### config.mk
export PLATFORM = ihp-sg13g2
export DESIGN_NAME = param_router
export DESIGN_NICKNAME = d
export VERILOG_FILES = /design/src/rtl/param_router.sv
export SDC_FILE = /design/constraint.sdc
export NUM_CORES = 1
export LEC_CHECK = 0
export BUFFER_PORTS_ARGS = -buffer_cell sg13g2_buf_2
export CORE_MARGIN = 25
export CORE_UTILIZATION = 47
export DETAILED_ROUTE_END_ITERATION = 7
export GPL_TIMING_DRIVEN = 0
export HOLD_SLACK_MARGIN = 0.05
export PLACE_DENSITY_LB_ADDON = 0.12
export REMOVE_ABC_BUFFERS = 1
export SETUP_SLACK_MARGIN = 0.02
export SLEW_MARGIN = 10
export SYNTH_ARGS = -nofsm -noshare
export SYNTH_HDL_FRONTEND = slang
export SYNTH_SLANG_ARGS = --single-unit
### constraint.sdc
create_clock -name clk -period 3.5 [get_ports clk]
set_input_delay 0.7 -clock clk [delete_from_list [all_inputs] [get_ports clk]]
set_output_delay 0.7 -clock clk [all_outputs]
set_load 0.02 [all_outputs]
### src/rtl/param_router.sv
// Source-routed single-phit crossbar: per-input FIFOs, per-output round-robin arbiters and output registers.
// Optional PARAM_ROUTER_DROP_EN selects drop-on-full flow control with a saturating drop counter.
module param_router #(
    parameter int unsigned NPORTS = 4,
    parameter int unsigned PW     = 18,
    parameter int unsigned RW     = 4,
    parameter int unsigned DEPTH  = 4
) (
    input  logic                 clk,
    input  logic                 rst,
    input  logic [NPORTS*PW-1:0] in_data,
    input  logic [NPORTS-1:0]    in_valid,
    output logic [NPORTS-1:0]    in_ready,
    output logic [NPORTS*PW-1:0] out_data,
    output logic [NPORTS-1:0]    out_valid,
    input  logic [NPORTS-1:0]    out_ready,
    output logic [15:0]          drop_cnt
);
    localparam int unsigned DW = $clog2(NPORTS);
    localparam int unsigned AW = $clog2(DEPTH);

    logic [PW-1:0]     mem_q  [NPORTS][DEPTH];
    logic [AW:0]       wptr_q [NPORTS];
    logic [AW:0]       wptr_d [NPORTS];
    logic [AW:0]       rptr_q [NPORTS];
    logic [AW:0]       rptr_d [NPORTS];
    logic [DW-1:0]     rr_q   [NPORTS];
    logic [DW-1:0]     rr_d   [NPORTS];
    logic [PW-1:0]     od_q   [NPORTS];
    logic [PW-1:0]     od_d   [NPORTS];
    logic [NPORTS-1:0] ov_q, ov_d;
    logic [NPORTS-1:0] full, empty, push, pop;
    logic [PW-1:0]     head   [NPORTS];

    // Consume this hop's destination: route field shifts up by DW, payload untouched.
    function automatic logic [PW-1:0] advance(input logic [PW-1:0] p);
        logic [RW-1:0] rt;
        rt = p[PW-1 -: RW] << DW;
        return {rt, p[PW-RW-1:0]};
    endfunction

    always_comb begin
        for (int unsigned i = 0; i < NPORTS; i++) begin
            empty[i] = (wptr_q[i] == rptr_q[i]);
            full[i]  = (wptr_q[i][AW] != rptr_q[i][AW]) &&
                       (wptr_q[i][AW-1:0] == rptr_q[i][AW-1:0]);
            head[i]  = mem_q[i][rptr_q[i][AW-1:0]];
        end
    end

`ifdef PARAM_ROUTER_DROP_EN
    logic [NPORTS-1:0] drop;
    logic [15:0]       drop_cnt_q, drop_cnt_d;
    logic [16:0]       drop_sum;

    always_comb begin
        in_ready = rst ? '0 : '1;
        push     = in_valid & ~full & in_ready;
        drop     = in_valid & full & in_ready;
        drop_sum = {1'b0, drop_cnt_q};
        for (int unsigned i = 0; i < NPORTS; i++) begin
            drop_sum = drop_sum + 17'(drop[i]);
        end
        drop_cnt_d = drop_sum[16] ? 16'hFFFF : drop_sum[15:0];
    end

    always_ff @(posedge clk) begin
        if (rst) begin
            drop_cnt_q <= '0;
        end else begin
            drop_cnt_q <= drop_cnt_d;
        end
    end

    assign drop_cnt = drop_cnt_q;
`else
    always_comb begin
        in_ready = rst ? '0 : ~full;
        push     = in_valid & in_ready;
    end

    assign drop_cnt = '0;
`endif

    // Each input's head targets exactly one output, so at most one arbiter can pop it.
    always_comb begin
        logic          found;
        logic [DW-1:0] idx;
        pop   = '0;
        found = 1'b0;
        idx   = '0;
        for (int unsigned j = 0; j < NPORTS; j++) begin
            rr_d[j] = rr_q[j];
            od_d[j] = od_q[j];
            ov_d[j] = ov_q[j] && !out_ready[j];
            found   = 1'b0;
            if (!ov_q[j] || out_ready[j]) begin
                for (int unsigned off = 0; off < NPORTS; off++) begin
                    idx = rr_q[j] + DW'(off);
                    if (!found && !empty[idx] && (head[idx][PW-1 -: DW] == DW'(j))) begin
                        found    = 1'b1;
                        pop[idx] = 1'b1;
                        rr_d[j]  = idx + DW'(1);
                        ov_d[j]  = 1'b1;
                        od_d[j]  = advance(head[idx]);
                    end
                end
            end
        end
        for (int unsigned i = 0; i < NPORTS; i++) begin
            wptr_d[i] = wptr_q[i] + (AW+1)'(push[i]);
            rptr_d[i] = rptr_q[i] + (AW+1)'(pop[i]);
        end
    end

    always_ff @(posedge clk) begin
        for (int unsigned i = 0; i < NPORTS; i++) begin
            if (push[i]) begin
                mem_q[i][wptr_q[i][AW-1:0]] <= in_data[i*PW +: PW];
            end
        end
    end

    always_ff @(posedge clk) begin
        if (rst) begin
            ov_q <= '0;
            for (int unsigned i = 0; i < NPORTS; i++) begin
                wptr_q[i] <= '0;
                rptr_q[i] <= '0;
                rr_q[i]   <= '0;
                od_q[i]   <= '0;
            end
        end else begin
            ov_q <= ov_d;
            for (int unsigned i = 0; i < NPORTS; i++) begin
                wptr_q[i] <= wptr_d[i];
                rptr_q[i] <= rptr_d[i];
                rr_q[i]   <= rr_d[i];
                od_q[i]   <= od_d[i];
            end
        end
    end

    always_comb begin
        for (int unsigned j = 0; j < NPORTS; j++) begin
            out_data[j*PW +: PW] = od_q[j];
        end
    end

    assign out_valid = ov_q;

endmodule
==> Yosys cells after proc, flatten, opt, wreduce, memory -nomap -nowiden <==
Memory sizes are Yosys's and may differ from the RTL's.
Cells that the tools add are included.
{ "classes": {"add_sub_neg": 32, "n_lt_le_gt_ge": 60, "eq_ne": 24, "muxes": 276, "n_bitwise": 57, "n_reduce_logical": 100} }
{ "ops": {"columns": ["cell", "n"], "rows": [
  ["18-bit 2-to-1 mux", 68],
  ["18-bit binary-select mux with 2-bit select", 20],
  ["72-bit 2-to-1 mux", 4],
  ["18-bit demux with 2-bit select", 4],
  ["4-bit 2-to-1 mux", 33],
  ["1-bit 2-to-1 mux", 83],
  ["3-bit >= comparator, second input constant", 24],
  ["2-bit inverter with 3-bit output", 24],
  ["4-bit bitwise OR", 15],
  ["1-bit logical AND", 56],
  ["2-bit by 3-bit < comparator with 1-bit output, second input constant", 16],
  ["2-bit 2-to-1 mux", 24],
  ["1-bit logical NOT", 36],
  ["2-bit by 1-bit adder with 2-bit output, second input constant", 16],
  ["1-bit binary-select mux with 2-bit select", 16],
  ["1-bit demux with 2-bit select", 16],
  ["2-bit by 1-bit >= comparator with 1-bit output, second input constant", 16],
  ["3-bit by 1-bit adder with 3-bit output", 8],
  ["3-bit 2-to-1 mux", 8],
  ["2-bit adder, second input constant", 8],
  ["2-bit equality test, second input constant", 8],
  ["1-bit bitwise OR", 16],
  ["3-bit equality test", 4],
  ["3-bit by 1-bit < comparator with 1-bit output, second input constant", 4],
  ["7 further kinds", 22]
]} }
{ "totals": {"reg_bits": 4, "ramBits": 392, "in_bits": 82, "output_inout_bits": 96, "wordCells": 555, "n_memories": 5} }
{ "memory_table": {"columns": ["memory", "words", "width", "rd", "rd_ports_with_merged_regs", "wr", "line_no", "rtl"], "rows": [
  ["mem_q", 4, 72, 4, 0, 4, "22", "logic [PW-1:0] mem_q [NPORTS][DEPTH];"],
  ["od_q", 4, 18, 4, 0, 4, "29", "logic [PW-1:0] od_q [NPORTS];"],
  ["rptr_q", 4, 3, 4, 0, 4, "25", "logic [AW:0] rptr_q [NPORTS];"],
  ["wptr_q", 4, 3, 4, 0, 4, "23", "logic [AW:0] wptr_q [NPORTS];"],
  ["rr_q", 4, 2, 4, 0, 4, "27", "logic [DW-1:0] rr_q [NPORTS];"]
]} }

==> Logic depth before layout (Yosys ltp) <==
Gate-level depths: netlist of the first run.
An unclocked memory read counts as a cell.
{ "depth": {"ltp_word": 65, "ltp_mapped": 15, "mapped_depth_nobuf": 8} }

==> Worst setup path after synthesis of the first run <==
No wires, ideal clock.
{ "synth_timing": {"path_kind": "input to register", "startpoint": "in rst", "endpoint": "mem mem_q[1][62] (netlist bit)", "setup_time_ps": 122, "arrival_time_ps": 1867, "t_required_ps": 3378, "slack_ps": 1511, "cell_stages": 8, "n_path_buf": 4, "cell_sequence": "buf_1 buf_1 a21oi_1 nand2_1 nor3_1 buf_2 buf_2 mux2_1"} }
{ "synth_rtl": {"columns": ["element", "line_no", "rtl"], "rows": [
  ["start: declaration", "10", "input logic rst,"],
  ["end: declaration", "22", null]
]} }

==> results of run 1 <==
per-layer routing:
layer / global-route usage / up-vias / wire [um]
Metal1: - / 12200 / -
Metal2: 0.282 / 12000 / 65600
Metal3: 0.201 / 1659 / 64200
Metal4: 0.0113 / 65 / 11600
Metal5: 0.000390 / - / 750
cell type report:
cell class | instances | area, sq um | area share
sequential | 388 | 19000 | 0.325
clock buffer | 65 | 2950 | 0.0504
multi-input combinational | 1920 | 27300 | 0.468
clock inverter | 1 | 10.9 | 0.000186
inverter | 186 | 1040 | 0.0178
timing repair buffer | 660 | 5130 | 0.0877
tie | 412 | 2990 | 0.0511
cell usage in the layout (no fill, tap or decap), types with 53 or more instances in the layout:
cell type	Yosys	final
a21oi_1	126	126
a221oi_1	69	69
a22oi_1	130	130
and2_1	67	67
buf_1	138	486
buf_16	5	65
buf_2	137	171
dfrbpq_1	388	388
inv_1	177	177
mux2_1	348	348
mux4_1	202	202
nand2_1	148	147
nand3_1	53	53
nor2_1	142	142
nor3_1	124	120
o21ai_1	330	330
tiehi	1	388
worst max-delay path: stages, from the launching register on:
cell and delay [ps]:
dfrbpq_1 160, buf_1 290, buf_1 460, inv_1 90
buf_1 180, buf_1 220, buf_1 190, buf_1 190
nand2_1 90, nor3_1 50, or4_1 250, nand4_1 60
buf_2 110, buf_1 220, buf_1 300, o21ai_1 120
a221oi_1 230
through the flow:
stage | setup slack (ps) | total power [W] | area, sq um | utilization | TNS, ps
after global routing | 30.1 | 0.0267 | 58500 | 0.534 | 0
after global placement | -1820 | 0.0199 | 51700 | 0.472 | -168340
after floorplan | -69.4 | 0.0166 | 50300 | - | -1120
after CTS | 29.0 | 0.0252 | 58300 | 0.532 | 0
final | 89.5 | 0.0255 | 58500 | 0.534 | 0
after detailed placement | -598 | 0.0210 | 55200 | 0.504 | -12780
kinds of logic (layout without fill, tap and decap cells):
family / after synthesis / after routing / synth area share
AO/OA/AOI/OAI: 661 / 661 / 0.126
XOR/XNOR: 20 / 20 / 0.00554
buffers and inverters: 613 / 912 / 0.117
flip-flops: 388 / 388 / 0.363
multiplexers: 550 / 550 / 0.267
other: 2 / 412 / 0.000277
AND/OR/NAND/NOR: 689 / 689 / 0.121
where the power goes:
group | switching [W] | internal, W | total (W)
clock | 0.00140 | 0.00270 | 0.00410
sequential | 0.000399 | 0.00747 | 0.00787
combinational | 0.00824 | 0.00532 | 0.0136
total | 0.0100 | 0.0155 | 0.0255
sequential cells by signal, summed over array words and instances (netlist names):
| name | cells |
|---|---|
| out_valid | 4 |
| rr_q | 8 |
| od_q | 64 |
| rptr_q | 12 |
| mem_q | 288 |
| wptr_q | 12 |
repair_timing:
item / CTS / global route
setup endpoints to repair: 49 / 40
pin swaps: 4 / 9
gates resized for setup: 12 / 9
setup buffers: 8 / 19
path summary, 6_finish.rpt:
path | end | depth (start not counted) | start
min | od_q[2][10]$_SDFFE_PP0P_ | 2 | od_q[2][10]$_SDFFE_PP0P_
min reg2reg | od_q[2][10]$_SDFFE_PP0P_ | 2 | od_q[2][10]$_SDFFE_PP0P_
max | od_q[3][8]$_SDFFE_PP0P_ | 16 | rr_q[3][1]$_SDFFE_PP0P_
max reg2reg | od_q[3][8]$_SDFFE_PP0P_ | 16 | rr_q[3][1]$_SDFFE_PP0P_
==> out/metrics.json, run 1 <==
{
  "global_routing": {
    "first_global_vias": 25400,
    "grt.overflow.total": 0,
    "grt_first_pass_wirelength_um": 205000,
    "grt_usage": 0.122,
    "grt_antenna_before_repair": 0,
    "grt_max_degree": 9
  },
  "hold_path": {
    "min-delay-path-class": "reg2reg"
  },
  "worst_setup_path": {
    "arrival_ps": 3510,
    "end_kind": "register",
    "r2r_setup_slack_ps": 90,
    "cp_data_required_time_ps": 3600,
    "worstPathMaxFanout": 8,
    "worstSetupPathType": "reg2reg",
    "startpoint_type": "register"
  },
  "sta": {
    "grt_setup_unrepaired": "no",
    "timing.max_slew.rel_slack": 0.753,
    "finish_stage_setup_viols": 0,
    "final_hold_viol_count": 0,
    "final.min_clock_period_ps": 3410,
    "timing_max_transition_violations_final": 0,
    "fin_hold_ws_ps": 304,
    "drv_fanout": 0,
    "max_clock_freq_mhz": 293,
    "fin_skew_ps": 24.4,
    "max_slew.worst_pin.slew_ps": 618,
    "min_period_over_period": 0.974
  },
  "floorplanning": {
    "floorplan.tapcells": 0,
    "ioPinCount": 178,
    "die_width_um": 384,
    "floorplan.initialDensity": 0.479,
    "dieHeight_um": 384,
    "floorplan.die_area_sq_mm": 0.147,
    "core_outline_area_sq_mm": 0.110,
    "std_cell_rows": 87
  },
  "cts": {
    "clock_sinks": 388,
    "ctsRootBufferMaster": "buf_16",
    "path_clk_slew_ps": 20,
    "postCtsHoldBufs": 0,
    "tritoncts": "done",
    "clock_path_buffers": 3,
    "cts.htree.levels": 3,
    "clock_insertion_delay_at_the_later_pin_of_the_skew_report_ps": 320,
    "clock_buffers_created_by_tritoncts": 58
  },
  "routing": {
    "detail-route-antenna-nets": 0,
    "routed_via_density": 7.13,
    "wire_per_inst_um": 39.1,
    "routed_wirelength_um": 142000,
    "drtIter0Drc": 2246,
    "dr_total_vias": 25900,
    "dr.pass1.iters": 7,
    "drc_errors": 0
  },
  "yosys": {
    "netlist_top_cells_area": "dfrbpq_1 (36%), mux4_1 (15%), mux2_1 (12%)",
    "yosysWarnings": 1,
    "synth.top_cell.area_share": 0.363,
    "yosys.area.top_type": "dfrbpq_1",
    "synth_flop_cell": "dfrbpq_1",
    "postSynthRegisterBits": 388,
    "number_of_unique_standard_cell_types_used_by_synthesis": 40,
    "synth.cell_area_sq_mm": 0.0524,
    "synthesis.area_per_instance_sq_um": 17.9,
    "yosys-top-cells-count": "dfrbpq_1 (388), mux2_1 (348), o21ai_1 (330)",
    "part_of_the_yosys_area_used_for_sequential_elements": 0.363,
    "syn_inst": 2923,
    "post-synth-top-count-cell": "dfrbpq_1"
  },
  "run": {
    "drv_cap": 0
  },
  "final_layout": {
    "final_nets": 3708,
    "final.fill_count": 6006,
    "area_growth_pct": 11.5,
    "proportion_of_layout_cells_with_a_drive_suffix_above_1": 0.0801,
    "final_cell_count_no_fill": 3632,
    "antenna_cells_inserted": 0
  },
  "placed_design": {
    "place.detailed.instances": 3539,
    "hpwlAfterDp_um": 115000,
    "numPortBuffers": 153,
    "globalplace.congestion": 0.529
  },
  "power_and_ir_drop": {
    "power_per_cell_area_mw_per_mm2": 437,
    "power.ir.vdd_worst_mv": 15.8,
    "power_leakage_nw": 3530
  },
  "outcome": {
    "run_status": "complete, no violations"
  }
}
No activity file was read; power rests on OpenSTA's default activity.
==> run 2, diff against run 1 <==
- CORE_ASPECT_RATIO: unset -> 0.7
==> run 2 against run 1 <==
  * Critical path depth decreased by 2
  * Via count fell by 1.2%
  * Final area barely moved
  * Wire length rose by 0.69%
  * Power is 0.11% higher
  * Worst hold slack improved by 4.2 ps
  * Combinational power barely moved
  * Die area grew 0.36%
  * Core utilization is 0.20 points lower
  * Non-clock buffer count down 6
  * Cell count shrank 0.17%
  * Clock skew shrank 8.2 ps
  * Critical path type unchanged
  * Highest routed layer unchanged
==> out/metrics.json, run 2 (synthesis gave the netlist of run 1 again) <==
{
  "floorplanning": {
    "std_cell_rows": {"value": 73, "change": "-16%"},
    "ioPinCount": {"value": 178, "change": "unchanged"},
    "floorplan.initialDensity": {"value": 0.477, "change": "-0.00167"},
    "die_width": {"value": 449, "unit": "um", "change": "+17%"},
    "floorplan.tapcells": {"value": 0, "change": "unchanged"},
    "floorplan.die_area": {"value": 0.148, "unit": "sq mm", "change": "+0.36%"},
    "dieHeight": {"value": 329, "unit": "um", "change": "-14%"},
    "core_outline_area": {"value": 0.110, "unit": "sq mm", "change": "+0.35%"}
  },
  "cts": {
    "clock_path_buffers": {"value": 3, "change": "unchanged"},
    "clock_sinks": {"value": 388, "change": "unchanged"},
    "ctsRootBufferMaster": "buf_16",
    "cts.htree.levels": {"value": 3, "change": "unchanged"},
    "clock_buffers_created_by_tritoncts": {"value": 58, "change": "unchanged"},
    "tritoncts": "done",
    "clock_insertion_delay_at_the_later_pin_of_the_skew_report": {"value": 300, "unit": "ps", "change": "-20 ps"},
    "postCtsHoldBufs": {"value": 0, "change": "unchanged"},
    "path_clk_slew": {"value": 30, "unit": "ps", "change": "about the same"}
  },
  "run": {
    "drv_cap": {"value": 0, "change": "unchanged"}
  },
  "outcome": {
    "run_status": "complete, no violations"
  },
  "worst_setup_path": {
    "r2r_setup_slack": {"value": 110, "unit": "ps", "change": "+20 ps"},
    "worstPathMaxFanout": {"value": 8, "change": "unchanged"},
    "arrival": {"value": 3580, "unit": "ps", "change": "+70 ps"},
    "startpoint_type": "register",
    "worstSetupPathType": "reg2reg",
    "end_kind": "register",
    "cp_data_required_time": {"value": 3680, "unit": "ps", "change": "+80 ps"}
  },
  "final_layout": {
    "proportion_of_layout_cells_with_a_drive_suffix_above_1": {"value": 0.0814, "change": "+0.00124"},
    "final_cell_count_no_fill": {"value": 3626, "change": "-0.17%"},
    "layout_common_cells": "buf_1 (477), dfrbpq_1 (388), tiehi (388), mux2_1 (348), o21ai_1 (330)",
    "final_nets": {"value": 3702, "change": "-0.16%"},
    "multi_input_combinational_cell_area": {"value": 0.0274, "unit": "sq mm", "change": "about the same"},
    "layout.cell_area.non_filler": {"value": 0.0585, "unit": "sq mm", "change": "about the same"},
    "final_common_cell": "buf_1",
    "antenna_cells_inserted": {"value": 0, "change": "unchanged"},
    "area_growth": {"value": 11.5, "unit": "%", "change": "about the same"},
    "area.sequential": {"value": 0.0190, "unit": "sq mm", "change": "unchanged"},
    "largest_reg_flops": {"value": 288, "change": "unchanged"},
    "final.fill_count": {"value": 6057, "change": "+0.85%"}
  },
  "routing": {
    "drc_errors": {"value": 0, "change": "unchanged"},
    "dr_total_vias": {"value": 25600, "change": "-1.2%"},
    "wire_per_inst": {"value": 39.5, "unit": "um", "change": "+0.85%"},
    "dr.pass1.iters": {"value": 5, "change": "-2"},
    "routed_via_density": {"value": 7.05, "change": "-1.0%"},
    "detail-route-antenna-nets": {"value": 0, "change": "unchanged"},
    "drtIter0Drc": {"value": 2497, "change": "+11%"},
    "routed_wirelength": {"value": 143000, "unit": "um", "change": "+0.69%"}
  },
  "global_routing": {
    "grt.overflow.total": {"value": 0, "change": "unchanged"},
    "grt_usage": {"value": 0.122, "change": "+0.000623"},
    "grt_antenna_before_repair": {"value": 0, "change": "unchanged"},
    "grt_max_degree": {"value": 9, "change": "unchanged"},
    "first_global_vias": {"value": 25400, "change": "-0.33%"},
    "grt_first_pass_wirelength": {"value": 206000, "unit": "um", "change": "+0.52%"}
  },
  "sta": {
    "min_period_over_period": {"value": 0.970, "change": "-0.00458"},
    "timing_max_transition_violations_final": {"value": 0, "change": "unchanged"},
    "final.min_clock_period": {"value": 3390, "unit": "ps", "change": "-16.0 ps"},
    "finish_stage_setup_viols": {"value": 0, "change": "unchanged"},
    "final_hold_viol_count": {"value": 0, "change": "unchanged"},
    "max_slew.worst_pin.slew": {"value": 696, "unit": "ps", "change": "+77.6 ps"},
    "timing.setup.tns": {"value": 0, "unit": "ps", "change": "unchanged"},
    "max_clock_freq": {"value": 295, "unit": "MHz", "change": "+0.47%"},
    "fin_skew": {"value": 16.2, "unit": "ps", "change": "-8.19 ps"},
    "drv_fanout": {"value": 0, "change": "unchanged"},
    "timing.max_slew.rel_slack": {"value": 0.722, "change": "-0.0310"}
  },
  "power_and_ir_drop": {
    "power.switching": {"value": 0.0100, "unit": "W", "change": "-0.18%"},
    "power.ir.vdd_worst": {"value": 9.93, "unit": "mV", "change": "-37%"},
    "power_leakage": {"value": 3550, "unit": "nW", "change": "+0.43%"},
    "power_per_cell_area": {"value": 437, "unit": "mW/mm^2", "change": "+0.14%"},
    "swShare": {"value": 0.392, "change": "-0.00115"},
    "p_clk_frac": {"value": 0.161, "change": "about the same"},
    "seq_power_share": {"value": 0.309, "change": "about the same"},
    "relative_contribution_of_combinational_cells_to_total_power": {"value": 0.530, "change": "about the same"},
    "p_int": {"value": 0.0155, "unit": "W", "change": "+0.30%"}
  },
  "placed_design": {
    "hpwlAfterDp": {"value": 116000, "unit": "um", "change": "+0.92%"},
    "globalplace.congestion": {"value": 0.493, "change": "-6.7%"},
    "numPortBuffers": {"value": 153, "change": "unchanged"},
    "placement_stage_cell_area": {"value": 0.0552, "unit": "sq mm", "change": "about the same"},
    "place.detailed.instances": {"value": 3538, "change": "-0.028%"}
  },
  "hold_path": {
    "min-delay-path-class": "reg2reg"
  }
}
## run 2: cell count changes in the layout (fill, tap and decap cells not counted)
cell / previous run / this run
buf_4: 2 / 8
buf_8: 1 / 0
buf_1: 486 / 477
nand2_1: 147 / 146
buf_2: 171 / 169
nand2_2: 1 / 2
## run 2: final timing paths
| check | from | end | cells after the start |
|---|---|---|---|
| hold reg to reg | od_q[2][3]$_SDFFE_PP0P_ | od_q[2][3]$_SDFFE_PP0P_ | 2 |
| setup / recovery | rptr_q[2][0]$_SDFF_PP0_ | rr_q[3][0]$_SDFFE_PP0P_ | 14 |
| hold / removal | od_q[2][3]$_SDFFE_PP0P_ | od_q[2][3]$_SDFFE_PP0P_ | 2 |
| setup reg to reg | rptr_q[2][0]$_SDFF_PP0_ | rr_q[3][0]$_SDFFE_PP0P_ | 14 |
## run 2: through the flow
step / utilization / setup WS (ps) / hold slack [ps] / power [W]
floorplan: - / -69.4 / 291 / 0.0166
global placement: 0.471 / -1720 / 297 / 0.0199
detailed placement: 0.502 / -784 / 299 / 0.0210
CTS: 0.530 / 20.2 / 308 / 0.0251
global route: 0.532 / -17.5 / 324 / 0.0267
finish: 0.532 / 106 / 308 / 0.0256
## run 2: routing by layer
| layer | global-route usage | vias to the layer above | wire (um) |
|---|---|---|---|
| Metal1 | - | 12100 | - |
| Metal2 | 0.276 | 11700 | 64000 |
| Metal3 | 0.206 | 1640 | 65700 |
| Metal4 | 0.00906 | 107 | 11100 |
| Metal5 | 0.00510 | - | 2270 |
## run 2: power groups by stage
stage                     combinational (W)  sequential [W]  clock [W]
final                                0.0136         0.00790    0.00412
after global routing                 0.0144         0.00799    0.00431
after CTS                            0.0131         0.00790    0.00414
after detailed placement             0.0130         0.00795          0
after global placement               0.0114         0.00851          0
after floorplan                     0.00827         0.00830          0
## run 2: repair_timing
item / 4_1_cts / 5_1_grt
setup buffers: 8 / 15
gates cloned: 0 / 0
pin swaps: 5 / 8
endpoints found under the setup margin: 54 / 48
gates resized for setup: 12 / 14
## run 2: critical path, stage by stage, from the launching register on
cell and delay, ps:
dfrbpq_1 170, buf_1 210, buf_2 230, buf_2 220
mux4_1 260, buf_1 230, nand3_1 200, buf_1 200
nand4_1 140, nand2_2 230, buf_2 210, nand2b_2 170
nor3_2 300, buf_1 300, mux2_1 210
## run 2: layout make-up
cell class,count,share of cell area
multi-input cells,1920,0.468
flip-flops and latches,388,0.325
repair buffers,654,0.0874
tie cells,412,0.0511
clock buffers,65,0.0504
inverters,186,0.0178
clock inverters,1,0.000186
==> run 3, diff against run 2 <==
- CORE_UTILIZATION: 47 -> 60
- REMOVE_ABC_BUFFERS: 1 -> unset
==> run 3 against run 2 <==
  * Critical path depth unchanged
  * Worst setup slack improved by 160 ps
  * Final area increased by 5.9%
  * Global-route usage increased by 3.7 points
  * Register-to-register slack improved by 160 ps
  * Combinational power increased by 13%
  * Die area decreased by 19%
  * Maximum frequency increased by 4.9%
  * Via count increased by 9.1%
  * Clock-buffer cell count unchanged
  * Wire length increased by 6.2%
  * Critical path type unchanged
  * Largest cell class unchanged
  * Largest power group unchanged
==> out/metrics.json, run 3 (synthesis gave the netlist of run 1 again) <==
{
  "final_layout": {
    "proportion_of_layout_cells_with_a_drive_suffix_above_1": {"value": 0.143, "change": "+0.0619"},
    "post_layout_util": {"value": 0.715, "change": "+0.183"},
    "final_common_cell": "buf_1",
    "area_growth_pct": 18.1,
    "antenna_cells_inserted": {"value": 0, "change": "unchanged"},
    "layout_common_cells": "buf_1 (439), dfrbpq_1 (388), tiehi (388), mux2_1 (348), o21ai_1 (330)",
    "final_nets": {"value": 3928, "change": "+6.1%"},
    "largest_reg_flops": {"value": 288, "change": "unchanged"}
  },
  "floorplanning": {
    "std_cell_rows": {"value": 65, "change": "-11%"},
    "dieHeight": {"value": 297, "unit": "um", "change": "-9.7%"},
    "floorplan.die_area": {"value": 0.120, "unit": "sq mm", "change": "-19%"},
    "ioPinCount": {"value": 178, "change": "unchanged"},
    "die_width": {"value": 403, "unit": "um", "change": "-10%"},
    "floorplan.tapcells": {"value": 0, "change": "unchanged"},
    "floorplan.initialDensity": {"value": 0.605, "change": "+0.128"},
    "core_outline_area": {"value": 0.0867, "unit": "sq mm", "change": "-21%"}
  },
  "worst_setup_path": {
    "worst_path_largest_cell_delay": {"value": 430, "unit": "ps", "change": "+130 ps"},
    "cp_data_required_time": {"value": 3670, "unit": "ps", "change": "about the same"},
    "critPathSlowestCell": "mux4_1",
    "critical_path.cell_chain": "buf_8, buf_4, buf_1, buf_4, buf_1, mux4_1, buf_2, buf_1, a22oi_1, a21oi_1, a22oi_1, nand3_1, nor4_2, nor2_1",
    "end_kind": "register",
    "critical_path.most_common_cell": "buf_1",
    "worstPathMaxFanout": {"value": 8, "change": "unchanged"},
    "startpoint_type": "register",
    "worst-r2r-cell-count": {"value": 14, "change": "unchanged"},
    "arrival": {"value": 3410, "unit": "ps", "change": "-170 ps"},
    "worstSetupPathType": "reg2reg"
  },
  "routing": {
    "wire_per_inst": {"value": 39.5, "unit": "um", "change": "about the same"},
    "routed_via_density": {"value": 7.24, "change": "+2.7%"},
    "dr.pass1.iters": {"value": 5, "change": "unchanged"},
    "drtIter0Drc": {"value": 3437, "change": "+38%"},
    "dr_total_vias": {"value": 27900, "change": "+9.1%"},
    "routed_wirelength": {"value": 152000, "unit": "um", "change": "+6.2%"},
    "drc_errors": {"value": 0, "change": "unchanged"},
    "detail-route-antenna-nets": {"value": 0, "change": "unchanged"}
  },
  "sta": {
    "min_period_over_period": {"value": 0.925, "change": "-0.0452"},
    "drv_fanout": {"value": 0, "change": "unchanged"},
    "fin_skew": {"value": 15.8, "unit": "ps", "change": "-0.409 ps"},
    "timing.max_slew.rel_slack": {"value": 0.786, "change": "+0.0636"},
    "max_slew.worst_pin.slew": {"value": 536, "unit": "ps", "change": "-160 ps"},
    "grt_setup_unrepaired": "no",
    "max_clock_freq": {"value": 309, "unit": "MHz", "change": "+4.9%"},
    "finish_stage_setup_viols": {"value": 0, "change": "unchanged"},
    "final.min_clock_period": {"value": 3240, "unit": "ps", "change": "-158 ps"},
    "timing_max_transition_violations_final": {"value": 0, "change": "unchanged"},
    "final_hold_viol_count": {"value": 0, "change": "unchanged"},
    "timing.setup.tns": {"value": 0, "unit": "ps", "change": "unchanged"}
  },
  "cts": {
    "gates_resized_cts_repair": {"value": 0, "change": "-12"},
    "clock_insertion_delay_at_the_later_pin_of_the_skew_report": {"value": 300, "unit": "ps", "change": "about the same"},
    "postCtsHoldBufs": {"value": 0, "change": "unchanged"},
    "clock_sinks": {"value": 388, "change": "unchanged"},
    "cts.htree.levels": {"value": 3, "change": "unchanged"},
    "post_cts.repair.setup_buffers": {"value": 0, "change": "-8"},
    "ctsRootBufferMaster": "buf_16",
    "clock_path_buffers": {"value": 3, "change": "unchanged"},
    "path_clk_slew": {"value": 20, "unit": "ps", "change": "about the same"},
    "clock_buffers_created_by_tritoncts": {"value": 58, "change": "unchanged"},
    "tritoncts": "done"
  },
  "global_routing": {
    "grt_first_pass_wirelength": {"value": 221000, "unit": "um", "change": "+6.9%"},
    "grt_antenna_before_repair": {"value": 0, "change": "unchanged"},
    "first_global_vias": {"value": 27500, "change": "+8.4%"},
    "grt_usage": {"value": 0.159, "change": "+0.0369"},
    "grt.overflow.total": {"value": 0, "change": "unchanged"},
    "grt_max_degree": {"value": 9, "change": "unchanged"}
  },
  "hold_path": {
    "holdPathStages": {"value": 1, "change": "-1"},
    "min-delay-path-class": "reg2reg"
  },
  "placed_design": {
    "globalplace.congestion": {"value": 0.613, "change": "+24%"},
    "hpwlAfterDp": {"value": 124000, "unit": "um", "change": "+7.0%"},
    "numPortBuffers": {"value": 152, "change": "-0.65%"}
  },
  "power_and_ir_drop": {
    "power.ir.vdd_worst": {"value": 11.4, "unit": "mV", "change": "+15%"},
    "seq_power_share": {"value": 0.287, "change": "-0.022"},
    "power.switching": {"value": 0.0107, "unit": "W", "change": "+6.5%"},
    "power_leakage": {"value": 1980, "unit": "nW", "change": "-44%"},
    "power_per_cell_area": {"value": 442, "unit": "mW/mm^2", "change": "+1.0%"},
    "p_clk_frac": {"value": 0.149, "change": "-0.012"},
    "p_int": {"value": 0.0167, "unit": "W", "change": "+7.4%"},
    "swShare": {"value": 0.390, "change": "-0.00206"},
    "relative_contribution_of_combinational_cells_to_total_power": {"value": 0.564, "change": "+0.034"}
  },
  "run": {
    "drv_cap": {"value": 0, "change": "unchanged"}
  },
  "outcome": {
    "run_status": "complete, no violations"
  }
}
==> run 3: cell types whose count changed in the layout (fill, tap and decap cells not counted), sizes merged <==
cell,previous run,this run
buf,719,945
==> run 3: worst paths after layout <==
kind | startpoint | to | slack, ps
setup / recovery | rptr_q[1][0]$_SDFF_PP0_ | od_q[0][2]$_SDFFE_PP0P_ | 260
hold / removal | mem_q[0][62]$_DFFE_PP_ | mem_q[0][62]$_DFFE_PP_ | 310
hold reg to reg | mem_q[0][62]$_DFFE_PP_ | mem_q[0][62]$_DFFE_PP_ | 310
setup reg to reg | rptr_q[1][0]$_SDFF_PP0_ | od_q[0][2]$_SDFFE_PP0P_ | 260
==> run 3: power groups by stage <==
stage,clock network (W),logic [W],registers [W]
finish,0.00408,0.0154,0.00786
global route,0.00426,0.0161,0.00794
CTS,0.00409,0.0148,0.00787
detailed placement,0,0.0148,0.00791
global placement,0,0.0136,0.00786
floorplan,0,0.0101,0.00787
==> run 3: area by class of cell <==
class | instances | area [sq um]
fillers | 3921 | 24700
flip-flops and latches | 388 | 19000
inverters | 186 | 1040
clock inverters | 1 | 10.9
tie cells | 412 | 2990
multi-input cells | 1920 | 27300
plain buffers | 427 | 5070
repair buffers | 453 | 3560
clock buffers | 65 | 2950
==> run 3: metal layers <==
layer / vias up / global-route usage / wire length, um
Metal1: 12600 / - / -
Metal2: 12600 / 0.341 / 62700
Metal3: 2333 / 0.265 / 67600
Metal4: 363 / 0.0187 / 15100
Metal5: - / 0.0180 / 6600
==> run 3: worst max-delay path, delay by kind of cell (launching register included) <==
kind / cells / cell delay, ps
buffers and inverters: 7 / 1550
and+or+nand+nor: 3 / 510
muxes: 1 / 430
AOI/OAI and AO/OA: 3 / 410
DFF: 1 / 180
==> run 3: per-stage QoR <==
| stage | total power (W) | setup WS [ps] | instance area, sq um | hold slack (ps) | cells |
|---|---|---|---|---|---|
| after global routing | 0.0283 | 124 | 61900 | 323 | 3852 |
| after floorplan | 0.0180 | 1510 | 55400 | 298 | 3333 |
| final | 0.0274 | 264 | 61900 | 313 | 3852 |
| after global placement | 0.0215 | 828 | 56800 | 308 | 3485 |
| after detailed placement | 0.0227 | 294 | 59000 | 310 | 3786 |
| after CTS | 0.0268 | 337 | 61900 | 317 | 3852 |
